[config.mk]
export PLATFORM = ihp-sg13g2
export DESIGN_NAME = mips_mult_pipe
export DESIGN_NICKNAME = d
export VERILOG_FILES = /design/src/rtl/mips_pkg.sv /design/src/rtl/mips_mult_byte_step.sv /design/src/rtl/mips_mult_pipe.sv
export SDC_FILE = /design/constraint.sdc
export NUM_CORES = 2
export LEC_CHECK = 0
export BUFFER_PORTS_ARGS = -buffer_cell sg13g2_buf_4
export CORE_AREA = 22 22 627 630
export CTS_CLUSTER_SIZE = 8
export DETAILED_ROUTE_END_ITERATION = 8
export DIE_AREA = 0 0 649 652
export HOLD_SLACK_MARGIN = 0.06
export PLACE_DENSITY = 0.54
export REMOVE_ABC_BUFFERS = 1
export SYNTH_ARGS = -nofsm -noshare
export SYNTH_HDL_FRONTEND = slang
export SYNTH_SLANG_ARGS = --single-unit
[constraint.sdc]
create_clock -name clk -period 11.3 [get_ports clk]
set_input_delay 0.565 -clock clk [delete_from_list [all_inputs] [get_ports clk]]
set_output_delay 0.565 -clock clk [all_outputs]
set_load 0.05 [all_outputs]
[src/rtl/mips_pkg.sv]
// Shared types and constants for the pipelined multiplier.
package mips_pkg;

    localparam int MULT_STAGES = 5;
    localparam int MULT_BYTE_W = 8;
    localparam int MULT_DATA_W = 32;
    localparam int MULT_ADDR_W = 5;
    localparam int MULT_ACC_W  = 64;

    typedef struct packed {
        logic                   valid;
        logic [MULT_ADDR_W-1:0] dest;
        logic [MULT_DATA_W-1:0] a;
        logic [MULT_DATA_W-1:0] b;
        logic [MULT_ACC_W-1:0]  acc;
        logic                   sign;
    } t_mult_stage;

    // Magnitude of a two's-complement word; -2^31 maps to 0x8000_0000 unsigned.
    function automatic logic [MULT_DATA_W-1:0] mag32(input logic [MULT_DATA_W-1:0] v);
        return v[MULT_DATA_W-1] ? (~v + 32'd1) : v;
    endfunction

endpackage

[src/rtl/mips_mult_byte_step.sv]
// One shift-add step: acc_out = acc_in + (a * byte_in) << (8 * shift_idx).
module mips_mult_byte_step
    import mips_pkg::*;
(
    input  logic [MULT_ACC_W-1:0]  acc_in,
    input  logic [MULT_DATA_W-1:0] a,
    input  logic [MULT_BYTE_W-1:0] byte_in,
    input  logic [1:0]             shift_idx,
    output logic [MULT_ACC_W-1:0]  acc_out
);

    logic [39:0]           pp;
    logic [MULT_ACC_W-1:0] pp_ext;

    always_comb begin
        pp      = {8'd0, a} * {32'd0, byte_in};
        pp_ext  = {24'd0, pp} << {shift_idx, 3'b000};
        acc_out = acc_in + pp_ext;
    end

endmodule

[src/rtl/mips_mult_pipe.sv]
// Five-stage (P0..P3, W) shift-add 32x32 multiplier driving the register-file write port.
// Optional signed multiply is built in when MULT_SIGNED_EN is defined.
`ifndef MIPS_DFF_AR
`define MIPS_DFF_AR(clk_, rst_b_, q_, d_, rstv_) \
    always_ff @(posedge clk_ or negedge rst_b_) begin \
        if (!rst_b_) q_ <= rstv_; \
        else q_ <= d_; \
    end
`endif

module mips_mult_pipe
    import mips_pkg::*;
#(
    parameter int DATA_W     = 32,
    parameter int REG_ADDR_W = 5,
    parameter int NUM_STAGES = 5
) (
    input  logic                  clk,
    input  logic                  rst,
    input  logic                  mult_start_D,
    input  logic                  stall,
    input  logic [REG_ADDR_W-1:0] reg_dest_addr_mult,
    input  logic [DATA_W-1:0]     op_a_D,
    input  logic [DATA_W-1:0]     op_b_D,
    input  logic                  mult_signed_D,
    input  logic                  alu_wr_en_W,
    output logic                  mult_wr_en,
    output logic [REG_ADDR_W-1:0] mult_wr_addr,
    output logic [DATA_W-1:0]     mult_wr_data,
    output logic [DATA_W-1:0]     mult_hi,
    output logic [2:0]            mult_inflight,
    output logic                  port_conflict
);

    localparam int W_IDX = MULT_STAGES - 1;

    if (NUM_STAGES != MULT_STAGES || DATA_W != MULT_DATA_W || REG_ADDR_W != MULT_ADDR_W) begin : g_bad_cfg
        $error("mips_mult_pipe: unsupported parameter set");
    end

    t_mult_stage [MULT_STAGES-1:0] stage_q, stage_d;
    logic [DATA_W-1:0]             hi_q, hi_d;
    logic [2:0]                    inflight_q, inflight_d;
    logic                          conflict_q, conflict_d;

    logic                          issue;
    logic [DATA_W-1:0]             a_in, b_in;
    logic                          sign_in;
    logic [3:0][MULT_ACC_W-1:0]    step_acc_in, step_acc_out;
    logic [3:0][MULT_DATA_W-1:0]   step_a;
    logic [3:0][MULT_BYTE_W-1:0]   step_byte;
    logic                          unused_w;

    always_comb begin
        issue = mult_start_D & ~stall;
`ifdef MULT_SIGNED_EN
        if (mult_signed_D) begin
            a_in    = mag32(op_a_D);
            b_in    = mag32(op_b_D);
            sign_in = op_a_D[DATA_W-1] ^ op_b_D[DATA_W-1];
        end else begin
            a_in    = op_a_D;
            b_in    = op_b_D;
            sign_in = 1'b0;
        end
`else
        a_in    = op_a_D;
        b_in    = op_b_D;
        sign_in = 1'b0;
`endif
    end

`ifndef MULT_SIGNED_EN
    logic unused_signed;
    assign unused_signed = mult_signed_D;
`endif

    // P0 multiplies the issuing operands; Pn adds the next byte of b from stage n-1.
    always_comb begin
        step_acc_in[0] = '0;
        step_a[0]      = a_in;
        step_byte[0]   = b_in[7:0];
        for (int i = 1; i < 4; i++) begin
            step_acc_in[i] = stage_q[i-1].acc;
            step_a[i]      = stage_q[i-1].a;
            step_byte[i]   = stage_q[i-1].b[8*i +: 8];
        end
    end

    for (genvar g = 0; g < 4; g++) begin : g_step
        mips_mult_byte_step u_step (
            .acc_in    (step_acc_in[g]),
            .a         (step_a[g]),
            .byte_in   (step_byte[g]),
            .shift_idx (2'(g)),
            .acc_out   (step_acc_out[g])
        );
    end

    always_comb begin
        stage_d[0] = '0;
        if (issue) begin
            stage_d[0].valid = 1'b1;
            stage_d[0].dest  = reg_dest_addr_mult;
            stage_d[0].a     = a_in;
            stage_d[0].b     = b_in;
            stage_d[0].acc   = step_acc_out[0];
            stage_d[0].sign  = sign_in;
        end
        for (int i = 1; i < 4; i++) begin
            stage_d[i]     = stage_q[i-1];
            stage_d[i].acc = step_acc_out[i];
        end
        stage_d[W_IDX] = stage_q[3];
`ifdef MULT_SIGNED_EN
        if (stage_q[3].sign) begin
            stage_d[W_IDX].acc = ~stage_q[3].acc + 64'd1;
        end
`endif
    end

    always_comb begin
        hi_d       = stage_q[W_IDX].valid ? stage_q[W_IDX].acc[63:32] : hi_q;
        conflict_d = conflict_q | (stage_q[W_IDX].valid & alu_wr_en_W);
        inflight_d = '0;
        for (int i = 0; i < MULT_STAGES; i++) begin
            inflight_d = inflight_d + 3'(stage_d[i].valid);
        end
    end

    `MIPS_DFF_AR(clk, rst, stage_q, stage_d, '0)
    `MIPS_DFF_AR(clk, rst, hi_q, hi_d, '0)
    `MIPS_DFF_AR(clk, rst, conflict_q, conflict_d, 1'b0)
    `MIPS_DFF_AR(clk, rst, inflight_q, inflight_d, '0)

    assign mult_wr_en    = stage_q[W_IDX].valid;
    assign mult_wr_addr  = stage_q[W_IDX].dest;
    assign mult_wr_data  = stage_q[W_IDX].acc[31:0];
    assign mult_hi       = hi_q;
    assign mult_inflight = inflight_q;
    assign port_conflict = conflict_q;
    assign unused_w      = ^{stage_q[W_IDX].a, stage_q[W_IDX].b, stage_q[W_IDX].sign};

endmodule

==> reports/results.txt <==
F_max - 151 MHz
Worst hold path class - flip-flop to flip-flop
Crit Reg-Reg Startpoint - stage_d[504]
Worst Path Max Fanout - 7
Leakage power - 16,500 nW
Peak supply drop - 0.00416 V
Mapped Avg Cell Area - 12.1 um^2
CTS clock-pin slew for the worst setup and hold paths - 0.03 ns
Via density - 6.07
Io pins - 149
GR Util All Layers - 6.22%
Core ar. - 366,000 um^2
Die area - 423,000 um^2
Routed WL per cell - 24.2 um
DRT Pass-1 Iters - 5
Count of final setup violators - 0
Area Overhead vs Synth - -0.426%
Final WL - 209,000 um
IO buf count - 147
Pwr per Cell Area - 57.8 nW/um^2
Ant diodes - 0
GRT overflow - 0
WHS Endpoint - stage_d[670]
Final setup TNS - 0 ns
Max-cap violation count - 0
Largest net degree at the start of global routing - 17
Mux cell area share after synthesis - 0.981%
Reg-to-Reg End - stage_d[604]
Critical path arrival - 6.84 ns
Status - finished with violations
Slew margin rel. - 78.3%
Unrepaired setup endpoints after global routing - false
Cts repair resizes - 0
Row cnt - 160
Netlist cell types - 39
Critical Path Slowest Stage Cell - a221oi_1
Cell taking the most area after synthesis - dfrbpq_1
Reg2reg setup slack - 4.67 ns
Compound-Gate Fraction of Synth Area - 15.5%
Share of layout cells above drive strength 1 - 3.32%
Register area share after synthesis - 21.7%
Failing checks - fanout limit
Mapped Cells - 9,019
Reg2Reg Depth - 38
RePlAce Congestion - 0.484
Simple-Gate Fraction of Synth Area - 27.5%
Post-synth top area share - 21.7%
CTS Hold Bufs - 0
Detailed Place HPWL - 174,000 um
Fin nets - 8,713
Initial antenna violation count - 3
Commonest non-fill, non-tap cells in the layout - nand2_1 (1,495), xnor2_1 (1,363), o21ai_1 (877)
Slew of the pin with the lowest slew margin - 0.544 ns
# Taps - 0
Residual DRC - 0
Max Slew Vio Count - 0
CTS tree - done
Max stage delay on crit path - 0.36 ns
Clock Root Buffer - buf_16
Initial core utilization - 29.8%
Most common cell after layout, fill and taps aside - nand2_1
Cell area after synthesis - 109,000 um^2
Max-fanout violation count - 1
WS Path Type - flip-flop to flip-flop
#FFs+latches synth - 483
Via Count - 52,500
Critical Path Sink Type - flip-flop
Tot Pwr - 6.28 mW
# Post-CTS Setup Buffers - 0
Die height - 652 um
Die width - 649 um
Routed Antenna Nets - 0
Min Tclk post-route - 6.63 ns
Top post-synthesis cells by area - dfrbpq_1 (22%), xnor2_1 (18%), nand2_1 (9.9%)
H-tree depth reported by CTS - 4
Final Skew - 0.0260 ns
Worst EP required - 11.51 ns
Worst Hold Launch - stage_d[535]
Top_reg_cell synth - dfrbpq_1
Global-route wire length before repair - 327,000 um
Final Hold Viols - 0
Vias in the first global route - 51,100
Total CTS buffers - 78
Synth warn - 1
Clock latency on the worst-skew pair - 0.37 ns
Largest family of logic cells by synthesized area - simple AND/OR/NAND/NOR gates
DR iter-0 viols - 2,386
CTS max path bufs - 3
Post-synthesis xor/xnor area fraction - 24.3%
Startpoint types - flip-flop
Final period utilization - 58.7%
Min-Delay Path Depth - 0
Clk sink count - 483
[synthesized netlist by cell type (all sizes together), types with 57 or more instances]
library cell	instances
nand2	1513
xnor2	1363
buf	1056
o21ai	877
nor2	542
dfrbpq	483
xor2	467
a21oi	461
and2	401
or2	278
inv	254
nand3	222
nor2b	210
a21o	156
nand2b	141
a22oi	126
nor3	103
a221oi	91
mux2	59
nand4	57
[kinds of logic after synthesis]
family	count (synthesis)
flops	483
other cells	1
simple gates	3625
mux	59
compound gates	1711
xor+xnor	1830
buf+inv	1310
[report_power, final]
part,switching [mW],internal [mW],total (mW)
registers,0.132,2.74,2.87
logic,1.06,0.758,1.82
clock network,0.540,1.04,1.60
total,1.73,4.53,6.28
[through the flow]
stage	util (%)	cells	setup slack, ns	hold WS (ns)	instance area [um^2]
final	29.7	8641	4.67	0.178	109000
after global routing	29.7	8641	3.71	0.143	109000
after CTS	29.7	8641	4.40	0.137	109000
after detailed placement	28.7	8558	4.48	0.184	105000
after global placement	28.7	8558	4.61	0.184	105000
after floorplan	-	7963	5.81	0.184	99600
[routing by layer]
metal / share of wire (%) / wire length (um) / global-route usage [%]
Metal2: 53 / 110000 / 14.9
Metal3: 44 / 92200 / 10.3
Metal4: 3.2 / 6730 / 0.171
Metal5: 0.014 / 29 / 0
[worst max-delay path by stage]
stage	from	endpoint	slack, ns	cells after the start
after floorplan	stage_d[352]	stage_q[325]	5.81	34
after global placement	stage_d[496]	stage_d[604]	4.61	38
after detailed placement	stage_d[504]	stage_d[604]	4.48	38
after CTS	stage_d[504]	stage_d[604]	4.40	38
after global routing	stage_d[504]	stage_d[604]	3.71	38
final	stage_d[504]	stage_d[604]	4.67	38
[cell type report]
cell class                 count  area, um^2
clock inverter                 2        16.3
tie                            1        7.26
inverter                     254        1380
multi-input combinational   7225       74600
timing repair buffer         595        5390
sequential                   483       23700
fill                       24800      257000
clock buffer                  81        3670
[registers in the layout, indices dropped and copies added, names as in the netlist]
name / cells
stage_d: 232
stage_q: 177
mult_hi: 32
mult_wr_data: 32
mult_wr_addr: 5
mult_inflight: 3
mult_wr_en: 1
port_conflict: 1
[worst max-delay path: cells and delay by family (launching register included)]
kind / cells / cell delay (ns)
AO/OA/AOI/OAI: 20 / 3.57
XOR/XNOR: 1 / 0.27
flip-flops: 1 / 0.24
multiplexers: 1 / 0.14
buffers and inverters: 5 / 0.80
AND/OR/NAND/NOR: 11 / 1.45
(Power assumes the default switching activity.)
